## src/rtl/mux_nt1_stream.sv

```systemverilog
// N-to-1 registered stream multiplexer with valid/ready on every port.
// Channel choice is direct (external select) or round-robin among valid channels.
module mux_nt1_stream #(
    parameter int unsigned WIDTH = 64,
    parameter int unsigned N     = 4,
    parameter int unsigned SELW  = 2
) (
    input  logic               clk,
    input  logic               rst,
    input  logic [N*WIDTH-1:0] I,
    input  logic [N-1:0]       I_valid,
    output logic [N-1:0]       I_ready,
    input  logic [SELW-1:0]    s,
    input  logic               mode,
    output logic [WIDTH-1:0]   o,
    output logic               o_valid,
    input  logic               o_ready,
    output logic [SELW-1:0]    grant
);

    logic [SELW-1:0]  ptr;
    logic [SELW-1:0]  sel;
    logic [SELW-1:0]  rr_sel;
    logic [SELW-1:0]  sel_inc;
    logic             rr_hit;
    logic             direct_hit;
    logic             hit;
    logic             load_en;
    logic             accept;
    logic [WIDTH-1:0] sel_data;

    assign load_en = !o_valid || o_ready;

    // Out-of-range selects never match a channel, so they yield no candidate.
    always_comb begin : direct_choice
        direct_hit = 1'b0;
        for (int unsigned k = 0; k < N; k++) begin
            if (32'(s) == k && I_valid[k]) begin
                direct_hit = 1'b1;
            end
        end
    end

    // Two passes (ptr..N-1, then 0..ptr-1) give the circular scan wrapping at N.
    always_comb begin : rr_choice
        rr_hit = 1'b0;
        rr_sel = '0;
        for (int unsigned k = 0; k < N; k++) begin
            if (!rr_hit && I_valid[k] && k >= 32'(ptr)) begin
                rr_hit = 1'b1;
                rr_sel = k[SELW-1:0];
            end
        end
        for (int unsigned k = 0; k < N; k++) begin
            if (!rr_hit && I_valid[k] && k < 32'(ptr)) begin
                rr_hit = 1'b1;
                rr_sel = k[SELW-1:0];
            end
        end
    end

    assign sel     = mode ? rr_sel : s;
    assign hit     = mode ? rr_hit : direct_hit;
    assign accept  = hit && load_en && !rst;
    assign sel_inc = (32'(sel) == N - 1) ? '0 : sel + SELW'(1);

    always_comb begin : route
        I_ready  = '0;
        sel_data = '0;
        for (int unsigned k = 0; k < N; k++) begin
            if (sel == k[SELW-1:0]) begin
                I_ready[k] = accept;
                sel_data   = I[k*WIDTH +: WIDTH];
            end
        end
    end

    always_ff @(posedge clk) begin
        if (rst) begin
            o       <= '0;
            o_valid <= 1'b0;
            grant   <= '0;
            ptr     <= '0;
        end else if (accept) begin
            o       <= sel_data;
            grant   <= sel;
            o_valid <= 1'b1;
            if (mode) begin
                ptr <= sel_inc;
            end
        end else if (o_ready) begin
            o_valid <= 1'b0;
        end
    end

endmodule

```

## config.mk

```make
export PLATFORM = asap7
export DESIGN_NAME = mux_nt1_stream
export DESIGN_NICKNAME = d
export VERILOG_FILES = /design/src/rtl/mux_nt1_stream.sv
export SDC_FILE = /design/constraint.sdc
export NUM_CORES = 1
export LEC_CHECK = 0
export ABC_CLOCK_PERIOD_IN_PS = 250
export BUFFER_PORTS_ARGS = -buffer_cell BUFx2_ASAP7_75t_R
export CAP_MARGIN = 30
export CORE_ASPECT_RATIO = 1.4
export CORE_MARGIN = 1
export CORE_UTILIZATION = 35
export CORNER = BC
export CTS_BUF_LIST = BUFx8_ASAP7_75t_R
export CTS_CLUSTER_SIZE = 25
export DETAILED_ROUTE_END_ITERATION = 7
export PLACE_DENSITY = 0.67
export REMOVE_ABC_BUFFERS = 1
export SYNTH_ARGS = -nofsm -noshare
export SYNTH_HDL_FRONTEND = slang
export SYNTH_SLANG_ARGS = --single-unit
```

## constraint.sdc

```tcl
# times in ps, capacitances in fF
create_clock -name clk -period 250 [get_ports clk]
set_clock_uncertainty 10 [all_clocks]
set_input_delay 12.5 -clock clk [delete_from_list [all_inputs] [get_ports clk]]
set_output_delay 12.5 -clock clk [all_outputs]
set_load 1 [all_outputs]
```

# == After elaboration in Yosys (flattened, before gate mapping) ==
# Index checks and enable logic that the tools add are counted.
# totals
ff_bits,69
elab_cells,78
# op_classes
n_eq_ne,6
n_reduce_logical,31
addsub,1
magnitude_cmp,6
mux,30
# op_table
operator,n
64-bit 2-to-1 mux,4
1-bit 2-to-1 mux,19
1-bit logical AND,18
2-bit 2-to-1 mux,7
"2-bit equality test, second input constant",4
1-bit zero test,8
"2-bit by 1-bit equality test with 1-bit output, second input constant",2
"1-bit by 2-bit greater-or-equal comparator with 1-bit output, first input constant",2
2-bit zero test,2
"1-bit by 2-bit less-than comparator with 1-bit output, first input constant",2
"2-bit by 1-bit adder with 2-bit output, second input constant",1
"2-bit greater-or-equal comparator, first input constant",1
"2-bit less-than comparator, first input constant",1
2-bit AND reduction,1
2-bit nonzero test,1
1-bit logical OR,1

# == Longest topological paths before layout ==
# Gate-level depths: netlist of the first run.
# depth
word_depth,32
mapped_depth,9
ltp_nobuf,6

# == Least setup slack after synthesis of the first run ==
# Ideal clock, no wire load.
# synth_timing
kind,register to register
startpoint,reg ptr[0]
endpoint,reg o[0]
path_slack_ps,20.7
period_less_slack_ps,229.3
arrival_ps,204.3
path_stages_with_launch,9
n_path_buf,2
required_ps,224.9
path_cell_list,DFFHQNx1 > BUFx3 > NAND2x1 > AND5x1 > OR4x1 > AND4x1 > BUFx2 > AO22x1 > AO22x2
# synth_via
elab_chain_len,32
word_cells_on_any_way,49
# synth_rtl
element,line_no,source
from (decl),21,logic [SELW-1:0] ptr;
from (signal assigned),89,ptr <= sel_inc;
1-bit by 2-bit greater-or-equal comparator with 1-bit output,49,if (!rr_hit && I_valid[k] && k >= 32'(ptr)) begin
1-bit logical AND,49,
1-bit 2-to-1 mux,49,
1-bit zero test,49,
1-bit logical AND (2 in series),49,
1-bit 2-to-1 mux,49,
1-bit zero test,49,
1-bit logical AND (2 in series),49,
[... 9 more ...],n/a,
1-bit logical AND (2 in series),55,if (!rr_hit && I_valid[k] && k < 32'(ptr)) begin
1-bit 2-to-1 mux,55,
1-bit zero test,55,
1-bit logical AND (2 in series),55,
2-bit 2-to-1 mux,55,
2-bit 2-to-1 mux,62,assign sel = mode ? rr_sel : s;
2-bit zero test,71,if (sel == k[SELW-1:0]) begin
64-bit 2-to-1 mux (4 in series),71,
to (signal assigned),85,o <= sel_data;
to (decl),15,"output logic [WIDTH-1:0] o,"
# Parallel ways exist; a longest one is shown, timed or not.
# A chain may end at the register's enable or synchronous reset.

# == Final worst setup path of the first run ==
# layout_timing
startpoint,reg ptr[0]
endpoint,reg o[28]
# The elaborated chain is that of the path after synthesis.

==> results of run 1 <==
Yosys cell counts:
| cell | number | area share |
|---|---|---|
| OR5x1 | 2 | 0.0033 |
| AND2x2 | 86 | 0.11 |
| AND3x2 | 1 | 0.0014 |
| NOR2x1 | 2 | 0.0025 |
| BUFx2 | 42 | 0.043 |
| AO21x1 | 116 | 0.14 |
| OR4x1 | 1 | 0.0014 |
| OA21x2 | 5 | 0.0072 |
| AND5x1 | 1 | 0.0016 |
| AO22x2 | 25 | 0.051 |
| AOI211x1 | 1 | 0.0025 |
| AO221x1 | 18 | 0.037 |
| NAND2x1 | 7 | 0.0086 |
| AND3x1 | 14 | 0.017 |
| AO22x1 | 37 | 0.068 |
| OA211x2 | 20 | 0.033 |
| OAI21x1 | 3 | 0.0049 |
| INVx1 | 75 | 0.046 |
| OR3x1 | 4 | 0.0049 |
| AND4x1 | 29 | 0.042 |
| AO222x2 | 21 | 0.052 |
| AOI221x1 | 1 | 0.0029 |
| OR2x2 | 9 | 0.011 |
| DFFHQNx1 | 69 | 0.28 |
| BUFx6f | 2 | 0.0041 |
| NAND3x2 | 1 | 0.0041 |
| BUFx3 | 13 | 0.016 |
worst min-delay path by stage:
stage	endpoint	slack, ps	depth (start not counted)	start
after floorplan	ptr[0]$_SDFFE_PP0P_	-2	1	rst
after global placement	ptr[0]$_SDFFE_PP0P_	13	2	rst
after detailed placement	ptr[0]$_SDFFE_PP0P_	13	2	rst
after CTS	o[59]$_SDFFE_PP0P_	0.01	4	I[251]
after global routing	o[3]$_SDFFE_PP0P_	0.09	4	I[195]
final	o[51]$_SDFFE_PP0P_	1	4	I[51]
timing repair:
| action | in CTS | in global routing |
|---|---|---|
| pin swaps | 8 | 11 |
| setup buffers | 7 | 16 |
| hold buffers | 182 | 3 |
| setup endpoints to repair | 4 | 28 |
| hold endpoints to repair | 66 | 3 |
| gates resized for setup | 8 | 12 |
worst max-delay path: stages, from the launching register on:
cell and delay [ps]:
DFFHQNx1 44, BUFx3 17, OAI21x1 6, AO221x2 29, AND3x4 22, BUFx3 15, BUFx6f 20, AND2x2 25
AO21x1 15, AO222x2 28
where the power goes:
group / internal (W) / leakage [nW] / switching, W / total (W)
combinational: 0.000424 / 59.0 / 0.000288 / 0.000712
sequential: 0.000502 / 11.2 / 0.0000168 / 0.000519
clock: 0.000173 / 1.61 / 0.000168 / 0.000341
layer usage:
metal | wire, µm | track usage
M5 | 291 | 0.0821
M3 | 1280 | 0.240
M2 | 889 | 0.237
M4 | 260 | 0.0345
M6 | 0 | 0
M7 | 0 | 0
registers in the layout, summed over array words and instances, names as in the netlist:
signal / count
ptr: 2
grant: 2
o_valid: 1
o: 64
area by class of cell:
| type | instances | area [µm²] |
|---|---|---|
| Timing Repair Buffer | 579 | 43.9 |
| Tap cell | 124 | 3.62 |
| Fill cell | 1109 | 84.3 |
| Multi-Input combinational cell | 404 | 43.5 |
| Sequential cell | 69 | 20.1 |
| Inverter | 75 | 3.30 |
| Clock inverter | 7 | 0.423 |
| Clock buffer | 9 | 1.57 |
through the flow:
step	hold slack, ps	cell area, µm²	total power [W]	TNS, ps
after floorplan	-2.24	66.4	0.000905	-7955
after global routing	0.0929	116	0.00162	-0.805
final	1.10	116	0.00157	0
after global placement	13.0	98.1	0.00113	0
after CTS	0.0134	114	0.00155	-2.15
after detailed placement	13.1	98.1	0.00114	0
cell families (layout without fill, tap and decap cells):
group	after synthesis	count (layout)	share of synthesized area
buffers and inverters	132	670	0.110
AOI/OAI and AO/OA	247	247	0.402
and+or+nand+nor	157	157	0.204
DFF	69	69	0.284
==> results.py, run 1 <==
metrics = {
    "timing": {
        "fin_ws_ps": 2.76,
        "grt_setup_unrepaired": "yes",
        "slew_viol_final": 0,
        "slew_headroom": 0.781,
        "finalSetupViolCount": 0,
        "timing_hold_violations_final": 0,
        "max_freq_mhz": 4040,
        "period_minus_slack_ps": 247,
        "fin_crit_sh": 0.989,
        "worst_pin_slew_ps": 70.0,
    },
    "yosys": {
        "syn_inst": 605,
        "synth-seq-cells": 69,
        "synth_area_um2": 70.9,
        "syn_area_per_cell_um2": 0.117,
        "synth_seq_area_share": 0.284,
        "synthDistinctLibCells": 27,
        "ys_warn_count": 1,
    },
    "die": {
        "core_um2": 201,
        "die_height_um": 18.8,
        "die_x_um": 14.0,
        "start_util": 0.353,
        "ioPinCount": 337,
        "die_area_um2": 264,
        "rows": 62,
    },
    "route": {
        "routed_via_density": 6.68,
        "drt_pass1_iterations": 4,
        "drc_errors": 0,
        "wl_per_cell_um": 2.15,
        "finalWirelength_mm": 2.72,
        "vias": 8467,
        "ant_nets": 0,
        "drt_iter0_markers": 247,
    },
    "power_and_ir_drop": {
        "power_per_cell_area_mw_per_mm2": 13500,
        "leakage_nw": 71.8,
        "irDropWorstVdd_mv": 4.53,
    },
    "setup_path": {
        "critPathKind": "register to register",
        "reg2reg_to": "o[28]$_SDFFE_PP0P_",
        "r2r-start": "ptr[0]$_SDFFE_PP0P_",
        "crit_end": "o[28]$_SDFFE_PP0P_",
        "crit_fanout": 43,
        "startpoint_type": "register",
        "crit_path_start": "ptr[0]$_SDFFE_PP0P_",
        "arrival_ps": 276,
        "r2r_cells": 9,
        "reg2reg_slack_ps": 3,
        "cp-end-kind": "register",
        "crit_required_ps": 279,
    },
    "grt": {
        "grtUsageTotal": 0.121,
        "gr-total-overflow": 0,
        "grt_pass1_vias": 8341,
        "grt_pass1_wl_mm": 4.06,
        "grt_max_degree": 44,
    },
    "place": {
        "routabilityCongestion": 0.558,
        "dp.cells": 1044,
        "dp_hpwl_mm": 1.99,
        "port_buffers": 336,
        "post-place-ws_ps": 6.69,
    },
    "cells_and_area": {
        "final_util": 0.580,
        "mostFrequentLayoutCell": "BUFx2",
        "drive_gt1_frac": 0.668,
        "syn_to_final_growth_pct": 64.2,
        "fin_nets": 1404,
        "diodes": 0,
        "final_cell_count_no_fill": 1267,
        "layout_common_cells": "BUFx2, AO21x1, AND2x2, INVx1, DFFHQNx1",
    },
    "hold_path": {
        "hp-class": "input pin to register",
    },
    "clock_tree": {
        "cts.htree.levels": 3,
        "cts_root_buffer": "BUFx8",
        "clk_pin_slew_worst_paths_ps": 13,
        "cts_buffers": 9,
        "cts.sink_count": 69,
        "clockBufferDepth": 2,
        "clk_latency_ps": 41,
        "cts_tree": "done",
    },
    "run": {
        "cap_violations": 0,
    },
    "outcome": {
        "outcome": "complete, no violations",
    },
}
No activity file was read; power rests on OpenSTA's default activity.
==> run 2: changes to the inputs <==
--- a/config.mk
+++ b/config.mk
@@ -12,11 +12,12 @@
 export CORE_MARGIN = 1
 export CORE_UTILIZATION = 35
 export CORNER = BC
-export CTS_BUF_LIST = BUFx8_ASAP7_75t_R
+export CTS_BUF_LIST = BUFx2_ASAP7_75t_R BUFx4_ASAP7_75t_R BUFx8_ASAP7_75t_R
 export CTS_CLUSTER_SIZE = 25
 export DETAILED_ROUTE_END_ITERATION = 7
 export PLACE_DENSITY = 0.67
 export REMOVE_ABC_BUFFERS = 1
+export SLEW_MARGIN = 20
 export SYNTH_ARGS = -nofsm -noshare
 export SYNTH_HDL_FRONTEND = slang
 export SYNTH_SLANG_ARGS = --single-unit
==> results.py, run 2 (same netlist as run 1, synthesis figures left out) <==
metrics = {
    "grt": {
        "grt_pass1_vias": 8559,
        "grtUsageTotal": 0.124,
        "grt_max_degree": 44,
        "gr-total-overflow": 0,
        "grt_pass1_wl_mm": 4.16,
    },
    "clock_tree": {
        "clockBufferDepth": 2,
        "cts.sink_count": 69,
        "cts_root_buffer": "BUFx4",
        "cts.htree.levels": 3,
        "cts_tree": "done",
        "cts_buffers": 9,
        "clk_latency_ps": 47,
        "clk_pin_slew_worst_paths_ps": 17,
    },
    "die": {
        "rows": 62,
        "die_x_um": 14.0,
        "ioPinCount": 337,
        "die_height_um": 18.8,
        "die_area_um2": 264,
        "start_util": 0.353,
        "core_um2": 201,
    },
    "route": {
        "routed_via_density": 6.77,
        "wl_m3_mm": 1.56,
        "ant_nets": 0,
        "drt_pass1_iterations": 4,
        "finalWirelength_mm": 3.12,
        "wl_per_cell_um": 2.18,
        "drc_errors": 0,
        "dr_wl_m4_um": 349,
        "vias": 9698,
        "drt_iter0_markers": 232,
        "wl_m2_um": 885,
    },
    "setup_path": {
        "r2r-start": "ptr[1]$_SDFFE_PP0P_",
        "crit_path_top_delay_cell": "DFFHQNx2",
        "critPathKind": "register to output port",
        "reg2reg_slack_ps": -1,
        "crit_path_start": "ptr[1]$_SDFFE_PP0P_",
        "max_stage_delay_ps": 47,
        "path_cells": "BUFx3 > OAI21x1 > AO221x2 > AND3x4 > BUFx6f > OA21x2 > AND2x2 > BUFx3",
        "crit_end": "I_ready[0]",
        "arrival_ps": 230,
        "reg2reg_to": "o[5]$_SDFFE_PP0P_",
        "r2r_cells": 11,
        "startpoint_type": "register",
        "crit_fanout": 3,
        "crit_top_cell": "BUFx3",
        "cp-end-kind": "output port",
        "crit_required_ps": 228,
    },
    "timing": {
        "slew_viol_final": 0,
        "fin_crit_sh": 1.01,
        "fin_ws_ps": -2.11,
        "period_minus_slack_ps": 252,
        "worst_pin_slew_ps": 68.7,
        "max_freq_mhz": 3970,
        "slew_headroom": 0.785,
        "finalSetupViolCount": 6,
        "grt_setup_unrepaired": "yes",
        "timing_hold_violations_final": 0,
    },
    "cells_and_area": {
        "syn_to_final_growth_pct": 81.2,
        "diodes": 0,
        "largest_register_ffs": 64,
        "final_cell_count_no_fill": 1433,
        "regMostFlops": "o",
        "largest_registers": "o: 64 flops, grant: 2 flops, ptr: 2 flops",
        "fin_nets": 1570,
        "fillers": 962,
        "mostFrequentLayoutCell": "BUFx2",
        "layout_common_cells": "BUFx2, AO21x1, AND2x2, INVx1, DFFHQNx1",
        "drive_gt1_frac": 0.713,
    },
    "place": {
        "dp.cells": 1044,
        "port_buffers": 336,
        "routabilityCongestion": 0.558,
        "dp_hpwl_mm": 1.99,
        "post-place-ws_ps": 6.69,
    },
    "power_and_ir_drop": {
        "irDropWorstVdd_mv": 4.63,
        "total_power_w": 0.00158,
        "power_per_cell_area_mw_per_mm2": 12300,
        "leakage_nw": 79.2,
    },
    "outcome": {
        "violations": "setup timing",
        "outcome": "finished, violations left",
    },
    "hold_path": {
        "hp-class": "input pin to register",
        "min_path_cells": 5,
    },
    "run": {
        "cap_violations": 0,
    },
}
-- run 2: changes by cell type in the layout (fill, tap and decap cells not counted) --
cell     change
BUFx2      +171
AND2x2       -4
BUFx12f      +2
BUFx8        -9
BUFx4f       +1
BUFx6f       +1
BUFx10       -1
BUFx3        -5
BUFx4        +9
AND2x4       +4
INVx1        -3
-- run 2: how the worst min path moves through the flow --
stage / startpoint / endpoint / slack (ps)
2_1_floorplan: rst / ptr[0]$_SDFFE_PP0P_ / -2
3_3_place_gp: rst / ptr[0]$_SDFFE_PP0P_ / 13
3_5_place_dp: rst / ptr[0]$_SDFFE_PP0P_ / 13
4_1_cts: I[21] / o[21]$_SDFFE_PP0P_ / -17
5_1_grt: I[114] / o[50]$_SDFFE_PP0P_ / 0.09
6_report: I[113] / o[49]$_SDFFE_PP0P_ / 1
-- run 2: cell type report --
cell class	instances	area, µm²	area share
repair buffers	745	56.3	0.438
multi-input cells	404	43.7	0.340
flip-flops and latches	69	20.1	0.157
well taps	124	3.62	0.0282
inverters	75	3.30	0.0257
clock buffers	12	1.14	0.00885
clock inverters	4	0.292	0.00227
-- run 2: what timing repair did --
action / CTS / global route
cloned: 0 / 1
hold buffers: 216 / 138
hold endpoints to repair: 67 / 65
gates resized for setup: 9 / 22
pin swaps: 11 / 11
setup endpoints to repair: 4 / 46
setup buffers: 16 / 3
-- run 2: per-layer routing --
layer | GRT usage | up-vias
M1 | - | 3603
M2 | 0.237 | 4877
M3 | 0.250 | 922
M4 | 0.0369 | 294
M5 | 0.0864 | 2
M6 | 0 | 0
M7 | 0 | -
-- run 2: worst max-delay path, delay by kind of cell, from the launching register on --
family | cells | cell delay, ps
AOI/OAI and AO/OA | 3 | 52
DFF | 1 | 47
buffers and inverters | 3 | 43
and+or+nand+nor | 2 | 39
-- run 2: where the power goes --
group          total [W]  switching [W]  internal (W)
clock           0.000272       0.000163      0.000109
combinational   0.000788       0.000315      0.000473
sequential      0.000517      0.0000170      0.000500
total            0.00158       0.000495       0.00108
-- run 2: stage by stage --
step	cell area, µm²	util	TNS, ps	hold WS (ps)
6_report	128	0.640	-5.88	1.44
5_1_grt	128	0.640	-46.8	0.0947
4_1_cts	117	0.583	-1.30	-17.4
3_5_place_dp	98.1	0.489	0	13.1
3_3_place_gp	98.1	0.489	0	13.0
2_1_floorplan	66.4	-	-7955	-2.24
==> run 3: changes to the inputs <==
--- a/config.mk
+++ b/config.mk
@@ -5,6 +5,7 @@
 export SDC_FILE = /design/constraint.sdc
 export NUM_CORES = 1
 export LEC_CHECK = 0
+export ABC_AREA = 1
 export ABC_CLOCK_PERIOD_IN_PS = 250
 export BUFFER_PORTS_ARGS = -buffer_cell BUFx2_ASAP7_75t_R
 export CAP_MARGIN = 30
@@ -15,7 +16,6 @@
 export CTS_BUF_LIST = BUFx2_ASAP7_75t_R BUFx4_ASAP7_75t_R BUFx8_ASAP7_75t_R
 export CTS_CLUSTER_SIZE = 25
 export DETAILED_ROUTE_END_ITERATION = 7
-export PLACE_DENSITY = 0.67
 export REMOVE_ABC_BUFFERS = 1
 export SLEW_MARGIN = 20
 export SYNTH_ARGS = -nofsm -noshare
==> results.py, run 3 <==
metrics = {
    "outcome": {
        "outcome": "finished, violations left",
        "violations": "setup timing",
    },
    "route": {
        "vias": 11542,
        "drt_pass1_iterations": 6,
        "drc_errors": 0,
        "wl_m2_mm": 1.22,
        "wl_per_cell_um": 2.05,
        "dr_wl_m4_um": 379,
        "drt_iter0_markers": 125,
        "routed_via_density": 6.06,
        "ant_nets": 0,
        "finalWirelength_mm": 3.91,
        "wl_m3_mm": 2.09,
    },
    "setup_path": {
        "arrival_ps": 290,
        "crit_fanout": 9,
        "cp-end-kind": "register",
        "crit_required_ps": 280,
        "critPathKind": "register to register",
        "startpoint_type": "register",
    },
    "timing": {
        "finalSetupViolCount": 45,
        "max_freq_mhz": 3850,
        "slew_headroom": 0.609,
        "grt_setup_unrepaired": "yes",
        "fin_ws_ps": -10.0,
        "fin_crit_sh": 1.04,
        "slew_viol_final": 0,
        "worst_pin_slew_ps": 125,
        "timing_hold_violations_final": 0,
        "period_minus_slack_ps": 260,
        "setup_tns_ps": -238,
    },
    "die": {
        "start_util": 0.354,
        "die_area_um2": 354,
        "rows": 73,
        "die_x_um": 16.2,
        "core_um2": 279,
        "die_height_um": 21.9,
        "ioPinCount": 337,
    },
    "yosys": {
        "synth-seq-cells": 69,
        "synthArstFlopShare": 0,
        "synth_seq_area_share": 0.204,
        "yosys.area.top_type_share": 0.280,
        "syn_area_per_cell_um2": 0.121,
        "synth_area_leaders": "NAND3x1, DFFHQNx1, NAND2x1, AOI21x1, NOR2x1",
        "synth_area_um2": 98.7,
        "syn_inst": 818,
        "ys_top_cells_by_count": "NAND3x1, NAND2x1, AOI21x1, INVx1, DFFHQNx1",
        "synthDistinctLibCells": 24,
        "synth.most_common_cell": "NAND3x1",
        "ys_warn_count": 1,
        "yosysTopAreaCell": "NAND3x1",
        "synth_ff_type": "DFFHQNx1",
    },
    "place": {
        "port_buffers": 336,
        "routabilityCongestion": 0.547,
        "post-place-ws_ps": -0.359,
        "dp.cells": 1296,
        "dp_hpwl_mm": 2.31,
        "dpl_cell_area_um2": 128,
    },
    "power_and_ir_drop": {
        "irDropWorstVdd_mv": 3.58,
        "power_per_cell_area_mw_per_mm2": 11000,
        "leakage_nw": 111,
    },
    "cells_and_area": {
        "largest_registers": "o: 64 flops, grant: 2 flops, ptr: 2 flops",
        "final_cell_count_no_fill": 1905,
        "regArea_um2": 20.1,
        "diodes": 0,
        "mostFrequentLayoutCell": "BUFx2",
        "layout_common_cells": "BUFx2, NAND3x1, NAND2x1, INVx1, AOI21x1",
        "regMostFlops": "o",
        "final_area_um2": 180,
        "fin_nets": 2021,
        "drive_gt1_frac": 0.593,
        "largest_register_ffs": 64,
        "multi_input_area_um2": 68.4,
        "syn_to_final_growth_pct": 82.1,
        "fillers": 1214,
    },
    "clock_tree": {
        "clockBufferDepth": 2,
        "cts.htree.levels": 3,
        "cts.sink_count": 69,
        "cts_root_buffer": "BUFx4",
        "clk_latency_ps": 47,
        "clk_pin_slew_worst_paths_ps": 16,
        "cts_tree": "done",
        "cts_buffers": 9,
    },
    "grt": {
        "grtUsageTotal": 0.108,
        "grt_pass1_wl_mm": 4.90,
        "grt_max_degree": 46,
        "gr-total-overflow": 0,
        "grt_pass1_vias": 10060,
    },
    "hold_path": {
        "hp-class": "input pin to register",
    },
    "run": {
        "cap_violations": 0,
    },
}
-- run 3: cell count changes in the layout (fill, tap and decap cells not counted), sizes merged, moves of 26 or more --
cell | previous run | this run
AND2 | 86 | 7
AND3 | 15 | 43
NAND3 | 1 | 172
NAND2 | 7 | 135
AO22 | 62 | 0
AOI21 | 0 | 85
NOR2 | 2 | 60
BUF | 757 | 1012
AND4 | 29 | 1
AO21 | 116 | 46
OAI21 | 3 | 29
-- run 3: cell families after synthesis --
kind of cell / Yosys count / share of synthesized area
buffers and inverters: 160 / 0.110
AOI/OAI and AO/OA: 169 / 0.185
DFF: 69 / 0.204
and+or+nand+nor: 420 / 0.502
-- run 3: critical path, cell delays in order (launching register included) --
cell	delay [ps]
DFFHQNx2	52
OAI21x1	20
BUFx3	17
AOI21x1	7
OAI21x1	13
OAI21x1	11
BUFx3	18
INVx4	10
BUFx6f	18
BUFx12f	22
AND3x1	20
NOR2x1	11
AOI21x1	9
-- run 3: cell type report --
cell class,count,area share
timing repair buffer,998,0.452
multi-input combinational,589,0.381
sequential,69,0.112
tap,146,0.0237
inverter,88,0.0220
clock buffer,14,0.00885
clock inverter,1,0.000325
-- run 3: worst paths after layout --
check / cells past startpoint / slack, ps / endpoint / start
setup / recovery: 12 / -10 / o[42]$_SDFFE_PP0P_ / ptr[1]$_SDFFE_PP0P_
hold / removal: 6 / 3 / o[17]$_SDFFE_PP0P_ / I[17]
setup reg to reg: 12 / -10 / o[42]$_SDFFE_PP0P_ / ptr[1]$_SDFFE_PP0P_
hold reg to reg: 2 / 35 / grant[0]$_SDFFE_PP0P_ / grant[0]$_SDFFE_PP0P_
-- run 3: routing by layer --
metal / global-route usage / vias to the layer above / share of wire
M3: 0.235 / 793 / 0.53
M4: 0.0355 / 217 / 0.097
M6: 0 / 4 / 0
M1: - / 4557 / -
M7: 0 / - / 0.00077
M2: 0.210 / 5967 / 0.31
M5: 0.0404 / 4 / 0.056
-- run 3: report_power, final --
part,internal (W),switching (W)
clock,0.000151,0.000151
combinational,0.000589,0.000568
sequential,0.000486,0.0000243
total,0.00122,0.000743
-- run 3: timing repair --
item / in CTS / in global routing
resized for setup: 34 / 73
cloned: 2 / 7
endpoints found under the hold margin: 68 / 64
pin swaps: 12 / 21
setup endpoints to repair: 5 / 68
setup buffers: 15 / 10
hold buffers: 267 / 295
-- run 3: metrics by stage --
step	total power (W)	utilization	hold WS (ps)
floorplan	0.00112	-	-2.77
global placement	0.00134	0.460	20.1
detailed placement	0.00134	0.460	20.3
CTS	0.00177	0.546	-19.6
global route	0.00203	0.644	-0.629
finish	0.00197	0.644	3.01
